[config.mk]
export PLATFORM = asap7
export DESIGN_NAME = spi_flash_responder_flat
export DESIGN_NICKNAME = d
export VERILOG_FILES = /design/src/rtl/spi_flash_responder_if.sv /design/src/rtl/spi_flash_responder.sv /design/src/flat_wrapper.sv
export SDC_FILE = /design/constraint.sdc
export NUM_CORES = 1
export LEC_CHECK = 0
export ABC_CLOCK_PERIOD_IN_PS = 280
export BUFFER_PORTS_ARGS = -buffer_cell BUFx2_ASAP7_75t_R
export CAP_MARGIN = 20
export CORE_ASPECT_RATIO = 1.75
export CORE_MARGIN = 2
export CORE_UTILIZATION = 57
export CORNER = BC
export DETAILED_ROUTE_END_ITERATION = 7
export PLACE_DENSITY_LB_ADDON = 0.25
export SETUP_SLACK_MARGIN = 10.0
export SLEW_MARGIN = 5
export SYNTH_ARGS = -nofsm -noshare
export SYNTH_HDL_FRONTEND = slang
export SYNTH_SLANG_ARGS = --single-unit
[constraint.sdc]
# times in ps, capacitances in fF
create_clock -name clock -period 280 [get_ports clock]
set_clock_uncertainty 15 [all_clocks]
set_input_delay 56 -clock clock [delete_from_list [all_inputs] [get_ports clock]]
set_output_delay 56 -clock clock [all_outputs]
set_load 2 [all_outputs]
[src/rtl/spi_flash_responder_if.sv]
// SPI bus between an initiator (master) and the flash responder (slave).
interface spi_flash_responder_if;
    logic sclk;
    logic SS;
    logic MOSI;
    logic MISO;

    modport master (output sclk, output SS, output MOSI, input MISO);
    modport slave  (input sclk, input SS, input MOSI, output MISO);
endinterface

[src/rtl/spi_flash_responder.sv]
// Mode-0 SPI flash responder: WREN / PP / READ / RDSR over a small byte memory.
// Optional busy timer after page program: define SPI_FLASH_BUSY_EN.
module spi_flash_responder #(
    parameter int ADDR_BITS   = 4,
    parameter int PROG_CYCLES = 64
) (
    input  logic                 clock,
    input  logic                 reset,
    spi_flash_responder_if.slave spi,
    output logic [7:0]           status
);
    localparam int         MEM_BYTES = 2 ** ADDR_BITS;
    localparam logic [7:0] CMD_WREN  = 8'h06;
    localparam logic [7:0] CMD_PP    = 8'h02;
    localparam logic [7:0] CMD_READ  = 8'h03;
    localparam logic [7:0] CMD_RDSR  = 8'h05;

    typedef enum logic [2:0] {
        IDLE, CMD, ADDR, DATA_IN, DATA_OUT, STAT_OUT, IGNORE
    } state_t;

    state_t state, state_next;

    logic [1:0] sclk_sync, ss_sync, mosi_sync;
    logic       sclk_prev, ss_prev;
    logic       sclk_rise, sclk_fall, ss_rise, ss_fall, mosi;

    logic [6:0]           rx_sh;
    logic [7:0]           rx_next;
    logic [4:0]           bit_cnt;
    logic                 last_bit;
    logic [ADDR_BITS-1:0] addr, addr_shift, addr_inc;
    logic [7:0]           tx_sh;
    logic [2:0]           tx_cnt;
    logic                 miso_q;
    logic                 wel, wip;
    logic                 wren_ok, pp_frame;
    logic                 mem_we;

    // NOTE: memory has no reset; contents survive reset and power up as 0xFF.
    logic [7:0] mem [MEM_BYTES] = '{default: 8'hFF};

    // SS chain resets low so a frame already in progress at reset release
    // never looks like a fresh SS falling edge.
    always_ff @(posedge clock or posedge reset) begin
        if (reset) begin
            sclk_sync <= '0;
            ss_sync   <= '0;
            mosi_sync <= '0;
            sclk_prev <= 1'b0;
            ss_prev   <= 1'b0;
        end else begin
            // NOTE: sequential state always uses non-blocking assignments.
            sclk_sync <= {sclk_sync[0], spi.sclk};
            ss_sync   <= {ss_sync[0], spi.SS};
            mosi_sync <= {mosi_sync[0], spi.MOSI};
            sclk_prev <= sclk_sync[1];
            ss_prev   <= ss_sync[1];
        end
    end

    assign sclk_rise  = sclk_sync[1] & ~sclk_prev;
    assign sclk_fall  = ~sclk_sync[1] & sclk_prev;
    assign ss_fall    = ss_prev & ~ss_sync[1];
    assign ss_rise    = ~ss_prev & ss_sync[1];
    assign mosi       = mosi_sync[1];

    assign rx_next    = {rx_sh, mosi};
    assign last_bit   = (bit_cnt == 5'd7);
    assign addr_shift = ADDR_BITS'({addr, mosi});
    assign addr_inc   = addr + ADDR_BITS'(1);
    assign status     = {6'b0, wel, wip};
    assign spi.MISO   = miso_q;

    assign mem_we = sclk_rise && !ss_rise && !ss_fall && state == DATA_IN && last_bit && wel;

    always_ff @(posedge clock) begin
        if (mem_we) mem[addr] <= rx_next;
    end

    always_ff @(posedge clock or posedge reset) begin
        if (reset) state <= IDLE;
        else       state <= state_next;
    end

    always_comb begin
        // NOTE: default first so every path assigns state_next and no latch forms.
        state_next = state;
        if (ss_rise) begin
            state_next = IDLE;
        end else if (ss_fall) begin
            state_next = CMD;
        end else if (sclk_rise) begin
            case (state)
                CMD: if (last_bit) begin
                    if (rx_next == CMD_RDSR)
                        state_next = STAT_OUT;
                    else if ((rx_next == CMD_PP || rx_next == CMD_READ) && !wip)
                        state_next = ADDR;
                    else
                        state_next = IGNORE;
                end
                ADDR: if (bit_cnt == 5'd23) state_next = pp_frame ? DATA_IN : DATA_OUT;
                default: ;
            endcase
        end
    end

    always_ff @(posedge clock or posedge reset) begin
        if (reset) begin
            rx_sh    <= '0;
            bit_cnt  <= '0;
            addr     <= '0;
            tx_sh    <= '0;
            tx_cnt   <= '0;
            miso_q   <= 1'b1;
            wel      <= 1'b0;
            wren_ok  <= 1'b0;
            pp_frame <= 1'b0;
        end else begin
            if (state != DATA_OUT && state != STAT_OUT) miso_q <= 1'b1;

            if (ss_fall) begin
                bit_cnt  <= '0;
                wren_ok  <= 1'b0;
                pp_frame <= 1'b0;
            end else if (ss_rise) begin
                if (wren_ok)  wel <= 1'b1;
                if (pp_frame) wel <= 1'b0;
            end else if (sclk_rise && state != IDLE) begin
                rx_sh <= rx_next[6:0];
                if ((state == ADDR) ? (bit_cnt == 5'd23) : last_bit) bit_cnt <= '0;
                else                                                  bit_cnt <= bit_cnt + 5'd1;
                case (state)
                    CMD: if (last_bit) begin
                        wren_ok  <= (rx_next == CMD_WREN) && !wip;
                        pp_frame <= (rx_next == CMD_PP) && !wip;
                        tx_sh    <= status;
                        tx_cnt   <= '0;
                    end
                    ADDR: begin
                        addr <= addr_shift;
                        if (bit_cnt == 5'd23) begin
                            tx_sh  <= mem[addr_shift];
                            tx_cnt <= '0;
                        end
                    end
                    DATA_IN: if (last_bit) addr <= addr_inc;
                    // Any bit past the WREN opcode disqualifies it.
                    IGNORE: wren_ok <= 1'b0;
                    default: ;
                endcase
            end else if (sclk_fall && (state == DATA_OUT || state == STAT_OUT)) begin
                miso_q <= tx_sh[7];
                if (tx_cnt == 3'd7) begin
                    tx_cnt <= '0;
                    if (state == DATA_OUT) begin
                        addr  <= addr_inc;
                        tx_sh <= mem[addr_inc];
                    end else begin
                        tx_sh <= status;
                    end
                end else begin
                    tx_sh  <= {tx_sh[6:0], 1'b0};
                    tx_cnt <= tx_cnt + 3'd1;
                end
            end
        end
    end

`ifdef SPI_FLASH_BUSY_EN
    localparam int BUSY_W = $clog2(PROG_CYCLES + 1);

    logic [BUSY_W-1:0] busy_cnt;
    logic              wrote;

    // Only a PP frame that actually committed a byte starts the program timer.
    always_ff @(posedge clock or posedge reset) begin
        if (reset) begin
            busy_cnt <= '0;
            wrote    <= 1'b0;
        end else begin
            if (ss_fall)     wrote <= 1'b0;
            else if (mem_we) wrote <= 1'b1;

            if (ss_rise && pp_frame && wrote) busy_cnt <= BUSY_W'(PROG_CYCLES);
            else if (busy_cnt != '0)          busy_cnt <= busy_cnt - BUSY_W'(1);
        end
    end

    assign wip = (busy_cnt != '0);
`else
    assign wip = 1'b0;
`endif
endmodule

[src/flat_wrapper.sv]
// flat-port wrapper written by rule: the top's interface ports become plain ports
module spi_flash_responder_flat 
#(
    parameter int ADDR_BITS   = 4,
    parameter int PROG_CYCLES = 64
)
  (clock, reset, status, spi_sclk, spi_SS, spi_MOSI, spi_MISO);
  spi_flash_responder_if spi_i ();
  input  logic clock;
  input  logic reset;
  output logic [7:0] status;
  input wire logic [$bits(spi_i.sclk)-1:0] spi_sclk;
  input wire logic [$bits(spi_i.SS)-1:0] spi_SS;
  input wire logic [$bits(spi_i.MOSI)-1:0] spi_MOSI;
  output wire logic [$bits(spi_i.MISO)-1:0] spi_MISO;
  assign spi_i.sclk = spi_sclk;
  assign spi_i.SS = spi_SS;
  assign spi_i.MOSI = spi_MOSI;
  assign spi_MISO = spi_i.MISO;
  spi_flash_responder #(.ADDR_BITS(ADDR_BITS), .PROG_CYCLES(PROG_CYCLES)) u_core (.clock(clock), .reset(reset), .spi(spi_i), .status(status));
endmodule
==> impl_results.md, run 1 <==
- Status: finished, final reports clean
- Clock root buffer: BUFx4
- CTS tree: built
- Pre-CTS setup slack: slightly below 20 ps
- P_leak: around 110 nW
- Logic gate share of total power: 0.146
- Die area: 403.3 um^2
- Tcrit/Tclk final: 0.9426
- Drt first-iter violations: between 300 and 400
- Power density cells: between 10000 and 15000 nW/um^2
- CTS buffer count: 17
- DR vias: between 10000 and 15000
- Share of layout cells above drive strength 1: 0.3436
- Worst Path Required: roughly 310 ps
- Yosys reg bits: 170
- Setup TNS: 0 ps
- Hold Fails Final Rpt: 0
- IO Count: 14
- Clock share of power: 0.415
- HPWL after DPL: between 2 and 3 mm
- Avg Synthesized Cell Area: about 0.12 um^2
- Area grow syn2layout: 8.026%
- Starting Density: 0.5824
- Vias in the first global route: 9759
- Slew @ Worst Pin: 128.4 ps
- Worst Hold Class: primary input to async pin
- Worst-skew pair later-pin latency: approximately 65 ps
- Via-to-Cell Ratio: between 7 and 8
- CTS max path bufs: 2
- Final setup viols: 0
- CTS H-Tree Depth: 4
- Commonest cells after routing, fill and taps aside: 174 x NAND2x1, 135 x OA21x2, 128 x DFFHQNx1, 122 x INVx1, 114 x OA211x2
- Buffers on Ports: 6
- Drt drc: 0
- Clock-pin slew on the worst setup and hold paths: roughly 14 ps
- Final core utilization: 0.6291
- Sw power: around 610 uW
- Ys Warns: 1
- RSZ-0062 raised after global routing: no
- Maximum VDD drop: 5.359 mV
- Die height: between 20 and 30 um
- Crit path DAT: around 300 ps
- Highest Clock Rate: ~3800 MHz
- Largest net degree at the start of global routing: just under 50
- Number of max-cap violations: 0
- First-pass DRT Iterations: 4
- Nets: ~1200
- Post-CTS Setup Inserts: 0
- Max-Slew Margin vs Limit: 0.5987
- Number of distinct library cells after synthesis: 44
- First-pass GRT wire length: 5.276 mm
- Fill cells: around 1400
- Switching portion of total power: 0.2790
- Total global-route track usage: 0.1027
- Detailed Route WL: 3.488 mm
- Final Slew Violations: 0
- Fin crit period: 263.9 ps
- Die width: between 15 and 20 um
- Register area share after synthesis: 0.3669
- Seq pwr share: 0.439
- Mapped Area: about 150 um^2
- Post-route worst setup slack: approximately 16 ps
- Gp weighted congestion: ~0.64
- Gate Count Post-Synth: 1177
- Antenna cells: 0
- CP Max Fanout: 17
- Critical Path Start Type: flop
- Drt wl/cell: 2.518 um
- Critical Path Sink Type: flop
- Grt total ovfl: 0
- Setup Crit Path Kind: flop to flop
- # rows: 77
- Clock sink total: 170
- Core area: roughly 250 um^2
- Most common cell after layout, fill and taps aside: NAND2x1
- Final ANT Viol Nets: 0
- Cell internal pwr: about 1.6 mW
-- registers in the layout, indices dropped and copies added, names as in the netlist --
name and count:
u_core.addr 4, u_core.bit_cnt 5, u_core.mem 128, u_core.mosi_sync 2, u_core.pp_frame 1, u_core.rx_sh 7
u_core.sclk_prev 1, u_core.sclk_sync 2, u_core.spi.MISO 1, u_core.ss_prev 1, u_core.ss_sync 2, u_core.state 3
u_core.tx_cnt 3, u_core.tx_sh 8, u_core.wel 1, u_core.wren_ok 1
-- cells in the mapped netlist, drive strengths merged --
master	count	area (um^2)
AND2	30	2.741
AND3	42	3.674
AND4	17	1.735
AND5	5	0.7582
AO21	85	7.436
AO22	1	0.1458
AO221	8	1.166
AO31	1	0.2333
AO32	4	0.4811
AO33	2	0.2916
AOI21	27	3.149
AOI211	5	0.8748
AOI22	1	0.1458
AOI221	1	0.2041
BUF	105	8.165
DFFASRHQN	42	15.92
DFFHQN	128	37.32
INV	123	5.395
MAJ	1	0.1312
NAND2	174	15.22
NOR2	16	1.400
NOR3	4	0.6415
OA21	135	13.78
OA211	114	13.30
OA22	2	0.2916
OA31	2	0.4374
OA33	3	0.4374
OAI21	15	1.750
OR2	11	0.9623
OR3	49	4.287
OR4	15	1.545
OR5	2	0.2333
TIEHI	1	0.04374
TIELO	1	0.04374
XNOR2	4	0.6415
XOR2	1	0.1604
-- worst max-delay path: stages, from the launching register on --
cell	delay (ps)
DFFASRHQNx1	47
BUFx3	21
OR3x1	30
OR3x1	25
AO22x2	24
OR3x1	23
BUFx4f	20
NAND2x1	13
AO32x2	21
-- final timing paths --
path / endpoint / cells past startpoint / start / slack (ps)
min in group clock: u_core.ss_sync[0]$_DFF_PP0_ / 4 / spi_SS / 10
worst max-delay path: u_core.tx_sh[1]$_DFFE_PP0P_ / 8 / u_core.bit_cnt[1]$_DFFE_PP0P_ / 16
worst min-delay path: u_core.tx_sh[4]$_DFFE_PP0P_ / 2 / reset / 8
worst max register to register: u_core.tx_sh[1]$_DFFE_PP0P_ / 8 / u_core.bit_cnt[1]$_DFFE_PP0P_ / 16
worst min register to register: u_core.mosi_sync[1]$_DFF_PP0_ / 1 / u_core.mosi_sync[0]$_DFF_PP0_ / 14
max in group asynchronous: u_core.rx_sh[1]$_DFFE_PP0P_ / 3 / reset / 177
-- per-layer routing --
| metal | GRT usage | routed length, um | vias up |
|---|---|---|---|
| M1 | - | - | 4099 |
| M2 | 0.2025 | 1107 | 5981 |
| M3 | 0.2397 | 1953 | 708 |
| M4 | 0.02040 | 306 | 90 |
| M5 | 0.02728 | 108 | 4 |
| M6 | 0.0003010 | 1 | 4 |
| M7 | 0.002752 | 10 | - |
-- through the flow --
step / hold slack [ps] / total power [mW] / std cells / cell area (um^2)
final: 7.919 / 2.192 / 1385 / 156.8
after global routing: 5.640 / 2.238 / 1385 / 156.8
after CTS: 4.951 / 2.194 / 1385 / 156.8
after detailed placement: 16.62 / 1.306 / 1344 / 150.3
after global placement: 15.94 / 1.304 / 1344 / 150.3
after floorplan: 15.83 / 1.250 / 1224 / 147.2
-- power groups by stage --
stage | combinational (mW) | sequential, mW | clock, mW
3_5_place_dp | 0.316 | 0.990 | 0
6_report | 0.320 | 0.963 | 0.909
5_1_grt | 0.333 | 0.965 | 0.941
3_3_place_gp | 0.314 | 0.990 | 0
4_1_cts | 0.319 | 0.963 | 0.911
2_1_floorplan | 0.272 | 0.978 | 0
-- cell type report --
type / count / area (um^2) / share of cell area
tie: 49 / 2.143 / 0.01367
tap: 154 / 4.491 / 0.02864
clock buffer: 24 / 5.220 / 0.03329
clock inverter: 8 / 0.5978 / 0.003813
inverter: 123 / 5.395 / 0.03441
sequential: 170 / 53.25 / 0.3396
timing repair buffer: 80 / 7.450 / 0.04752
multi-input combinational: 777 / 78.25 / 0.4991
-- repair_timing --
action	4_1_cts	5_1_grt
setup endpoints to repair	0	2
hold buffers	9	0
hold endpoints to repair	3	0
resized for setup	0	1
-- kinds of logic (layout without fill, tap and decap cells) --
logic type / count (synthesis) / after routing / share of synthesized area
other cells: 2 / 49 / 0.0006027
flops: 170 / 170 / 0.3669
xor+xnor: 5 / 5 / 0.005525
fa+ha+maj: 1 / 1 / 0.0009041
buf+inv: 228 / 235 / 0.09342
simple gates: 365 / 365 / 0.2287
compound gates: 406 / 406 / 0.3040
Note: power is estimated with default switching activity, not from simulation.
==> inputs of run 2 (changes only) <==
PLACE_DENSITY = 0.77   (was default)
PLACE_DENSITY_LB_ADDON = default   (was 0.25)
==> impl_results.md, run 2 (synthesis results as in run 1) <==
- Status: finished, final reports clean
- Largest net degree at the start of global routing: 74
- Area grow syn2layout: 7.976%
- Clock root buffer: BUFx4
- Fin crit period: 263.2 ps
- Critical Path Start Type: flop
- Drt first-iter violations: 380
- R2R setup slack: 17 ps
- CTS H-Tree Depth: 4
- HPWL after DPL: about 2.6 mm
- Grt total ovfl: 0
- Final setup viols: 0
- Maximum VDD drop: between 8 and 9 mV
- Worst-skew pair later-pin latency: about 68 ps
- Die area: slightly above 400 um^2
- P_leak: between 100 and 150 nW
- Critical Path Start: u_core.addr[1]$_DFFE_PP0P_
- Highest Clock Rate: approximately 3800 MHz
- # rows: a little under 80
- Critical R2R Launch: u_core.addr[1]$_DFFE_PP0P_
- Antenna cells: 0
- Max-Slew Margin vs Limit: 0.6657
- Slew @ Worst Pin: approximately 110 ps
- Die width: 16.06 um
- CTS tree: built
- DR vias: around 11000
- Core area: between 200 and 250 um^2
- Worst Path Required: approximately 320 ps
- Worst Hold Class: primary input to async pin
- Setup TNS: 0 ps
- Clock-pin slew on the worst setup and hold paths: ~14 ps
- Drt drc: 0
- CTS buffer count: 17
- Most common cell after layout, fill and taps aside: NAND2x1
- Critical Path Sink Type: flop
- Pre-CTS setup slack: 19.96 ps
- Commonest cells after routing, fill and taps aside: 173 x NAND2x1, 135 x OA21x2, 128 x DFFHQNx1, 122 x INVx1, 114 x OA211x2
- IO Count: 14
- Final ANT Viol Nets: 0
- R2r endpoint: u_core.tx_sh[4]$_DFFE_PP0P_
- Setup Crit Path Kind: flop to flop
- Share of layout cells above drive strength 1: 0.3444
- Crit path DAT: around 300 ps
- CP Max Fanout: 73
- Gp weighted congestion: approximately 0.62
- Vias in the first global route: between 9000 and 10000
- First-pass DRT Iterations: 4
- Max FFs per register: 128
- Number of max-cap violations: 0
- Nets: 1223
- Register bank with the most flops: u_core.mem
- Final Slew Violations: 0
- Hold Fails Final Rpt: 0
- Drt wl/cell: 2.547 um
- Tcrit/Tclk final: 0.9400
- Post-route worst setup slack: 16.79 ps
- RSZ-0062 raised after global routing: no
- Detailed Route WL: 3.527 mm
- Buffers on Ports: 6
- First-pass GRT wire length: approximately 5.3 mm
- Total global-route track usage: 0.1051
- Biggest registers after layout: u_core.mem x128, u_core.tx_sh x8, u_core.rx_sh x7
- Starting Density: 0.5824
- Worst Reg2Reg Path Length in Cells: 8
- Clock sink total: 170
- CTS max path bufs: 2
- Via-to-Cell Ratio: 7.891
- Die height: about 25 um
- Power density cells: roughly 14000 nW/um^2
==> run 2: changes by cell type in the layout (fill, tap and decap cells not counted), sizes merged <==
cell,before,now
BUF,104,106
INV,131,129
==> run 2: metal layers <==
| layer | part of all wire | global-route usage | vias up | wire length (um) |
|---|---|---|---|---|
| M7 | 0 | 0 | - | 0 |
| M6 | 0 | 0 | 0 | 0 |
| M5 | 0.038 | 0.03637 | 0 | 133 |
| M4 | 0.090 | 0.02175 | 80 | 316 |
| M3 | 0.57 | 0.2466 | 682 | 2007 |
| M2 | 0.30 | 0.1995 | 6068 | 1069 |
| M1 | - | - | 4099 | - |
==> run 2: stage by stage <==
stage / area [um^2] / total power [mW] / util / cells / hold slack (ps)
CTS: 156.2 / 2.174 / 0.6268 / 1380 / 4.072
finish: 156.7 / 2.176 / 0.6288 / 1385 / 4.879
floorplan: 147.2 / 1.250 / - / 1224 / 15.83
global placement: 149.8 / 1.305 / 0.6011 / 1338 / 15.85
detailed placement: 149.8 / 1.305 / 0.6011 / 1338 / 17.29
global route: 156.7 / 2.218 / 0.6288 / 1385 / 3.271
==> run 2: worst max-delay path by stage <==
stage / to / slack (ps) / depth (start not counted)
2_1_floorplan: u_core.tx_sh[4]$_DFFE_PP0P_ / 22 / 9
3_3_place_gp: u_core.tx_sh[1]$_DFFE_PP0P_ / 22 / 7
3_5_place_dp: u_core.tx_sh[1]$_DFFE_PP0P_ / 20 / 7
4_1_cts: u_core.tx_sh[1]$_DFFE_PP0P_ / 19 / 7
5_1_grt: u_core.tx_sh[4]$_DFFE_PP0P_ / 12 / 8
6_report: u_core.tx_sh[4]$_DFFE_PP0P_ / 17 / 8
==> run 2: timing repair <==
| action | in CTS | in global routing |
|---|---|---|
| endpoints found under the setup margin | 0 | 12 |
| hold buffers | 10 | 0 |
| setup buffers | 0 | 5 |
| resized for setup | 0 | 1 |
| endpoints found under the hold margin | 13 | 0 |
==> run 2: cell type report <==
type | count | area [um^2]
Clock buffer | 26 | 5.118
Clock inverter | 6 | 0.5540
Fill cell | 1352 | 92.51
Inverter | 123 | 5.395
Multi-Input combinational cell | 777 | 78.31
Sequential cell | 170 | 53.25
Tap cell | 154 | 4.491
Tie cell | 49 | 2.143
Timing Repair Buffer | 80 | 7.465
==> run 2: worst max-delay path, cell delays in order, from the launching register on <==
cell and delay, ps:
DFFASRHQNx1 47, BUFx6f 20, BUFx24 25, NAND2x1 24
OA211x2 23, OR3x1 13, AND3x1 17, OA21x2 16
OA31x2 20
==> run 2: where the power goes <==
part / switching [mW] / internal, mW / total (mW)
logic: 0.205 / 0.115 / 0.320
registers: 0.0406 / 0.925 / 0.966
clock network: 0.371 / 0.520 / 0.891
==> inputs of run 3 (changes only) <==
ABC_CLOCK_PERIOD_IN_PS = 260   (was 280)
clock period = 260 ps   (was 280 ps; I/O delays follow)
==> impl_results.md, run 3 (synthesis results as in run 1) <==
- Status: finished, final reports clean
- Pre-CTS setup slack: a little over 10 ps
- Highest Clock Rate: 3909 MHz
- Buffers on Ports: 6
- Worst-skew pair later-pin latency: 66 ps
- Die height: between 20 and 30 um
- Biggest registers after layout: u_core.mem x128, u_core.tx_sh x8, u_core.rx_sh x7
- Grt total ovfl: 0
- Drt drc: 0
- Register bank with the most flops: u_core.mem
- Clock-pin slew on the worst setup and hold paths: ~13 ps
- Design Power: approximately 2.3 mW
- Final setup viols: 0
- Crit path DAT: 300 ps
- Critical Path Sink Type: flop
- Power density cells: roughly 15000 nW/um^2
- CP max-delay cell: DFFASRHQNx1
- Commonest cells after routing, fill and taps aside: 173 x NAND2x1, 135 x OA21x2, 128 x DFFHQNx1, 122 x INVx1, 114 x OA211x2
- Drt first-iter violations: about 310
- First-pass DRT Iterations: 4
- Maximum VDD drop: between 6 and 7 mV
- Area post-placement: about 150 um^2
- First-pass GRT wire length: around 5.4 mm
- Largest net degree at the start of global routing: 35
- Final core utilization: 0.6410
- Setup TNS: 0 ps
- Detailed Route WL: between 3 and 4 mm
- Hold Fails Final Rpt: 0
- CTS buffer count: 17
- Fin crit period: ~260 ps
- P_leak: approximately 120 nW
- Final ANT Viol Nets: 0
- Clock root buffer: BUFx4
- Core area: around 250 um^2
- Max-Slew Margin vs Limit: 0.7344
- Setup Crit Path Kind: flop to flop
- Drt wl/cell: about 2.5 um
- Tcrit/Tclk final: 0.9840
- HPWL after DPL: around 2.7 mm
- Total global-route track usage: 0.1057
- Die width: 16.06 um
- IO Count: 14
- Final instance area: roughly 160 um^2
- Most common cell after layout, fill and taps aside: NAND2x1
- Clock sink total: 170
- Antenna cells: 0
- Number of max-cap violations: 0
- Worst Path Required: 305 ps
- Share of layout cells above drive strength 1: 0.3632
- Vias in the first global route: roughly 10000
- Worst Hold Class: primary input to flop
- CP Max Fanout: 34
- Cells along the critical path: BUFx6f, BUFx10, NAND2x1, OA211x2, OR3x1, AND3x1, OR4x1, OA22x2
- Via-to-Cell Ratio: 7.833
- RSZ-0062 raised after global routing: yes
- Critical Path Start Type: flop
- Slew @ Worst Pin: roughly 85 ps
- Post-route worst setup slack: ~4.2 ps
- Crit path largest cell delay: between 50 and 60 ps
- Final Slew Violations: 0
- Area grow syn2layout: 10.08%
- CTS tree: built
- Nets: approximately 1300
- Max FFs per register: 128
- Die area: 403.3 um^2
- Gp weighted congestion: between 0.6 and 0.7
- # rows: 77
- Starting Density: 0.5824
- CTS H-Tree Depth: 4
- DR vias: ~11000
- CTS max path bufs: 2
-- run 3: cell count changes in the layout (fill, tap and decap cells not counted), sizes merged --
cell  change
INV       +1
BUF      +29
-- run 3: routing by layer --
layer | GRT usage | wire length [um] | vias to the layer above
M3 | 0.2522 | 2045 | 739
M6 | 0 | 0 | 0
M5 | 0.03373 | 130 | 0
M2 | 0.1991 | 1074 | 6099
M1 | - | - | 4159
M4 | 0.02059 | 331 | 86
M7 | 0 | 0 | -
-- run 3: worst paths after layout --
| kind | from | to | slack, ps | depth (start not counted) |
|---|---|---|---|---|
| worst max-delay path | u_core.addr[1]$_DFFE_PP0P_ | u_core.tx_sh[3]$_DFFE_PP0P_ | 4 | 8 |
| worst min-delay path | spi_SS | u_core.ss_sync[0]$_DFF_PP0_ | 6 | 4 |
| worst max register to register | u_core.addr[1]$_DFFE_PP0P_ | u_core.tx_sh[3]$_DFFE_PP0P_ | 4 | 8 |
| worst min register to register | u_core.mosi_sync[0]$_DFF_PP0_ | u_core.mosi_sync[1]$_DFF_PP0_ | 13 | 1 |
| max in group asynchronous | reset | u_core.sclk_sync[1]$_DFF_PP0_ | 153 | 5 |
| min in group asynchronous | reset | u_core.tx_cnt[1]$_DFFE_PP0P_ | 14 | 4 |
-- run 3: worst max-delay path, delay by kind of cell (launching register included) --
family          cells  cell delay (ps)
buf+inv             2               46
flops               1               51
compound gates      2               46
simple gates        4               75
-- run 3: final cells by class --
| cell class | instances | area (um^2) |
|---|---|---|
| fill | 1357 | 89.46 |
| multi-input combinational | 777 | 78.37 |
| sequential | 170 | 53.25 |
| timing repair buffer | 110 | 10.54 |
| inverter | 123 | 5.395 |
| clock buffer | 25 | 5.030 |
| tap | 154 | 4.491 |
| tie | 49 | 2.143 |
| clock inverter | 7 | 0.5540 |
-- run 3: per-stage QoR --
step,cells,hold WS [ps]
after floorplan,1224,15.83
after global placement,1361,16.08
after detailed placement,1361,16.39
after CTS,1405,3.742
after global routing,1415,2.425
final,1415,6.174
-- run 3: what timing repair did --
item,CTS,global route
hold endpoints to repair,13,0
setup endpoints to repair,5,13
pin swaps,0,1
setup buffers,1,10
gates cloned,0,0
hold buffers,11,0
gates resized for setup,1,7
-- run 3: where the power goes --
part | leakage (nW) | switching [mW] | internal, mW | total, mW
Sequential | 24.3 | 0.0413 | 0.996 | 1.04
Clock | 5.18 | 0.391 | 0.555 | 0.946
Combinational | 87.7 | 0.222 | 0.129 | 0.351
Total | 117 | 0.654 | 1.68 | 2.33
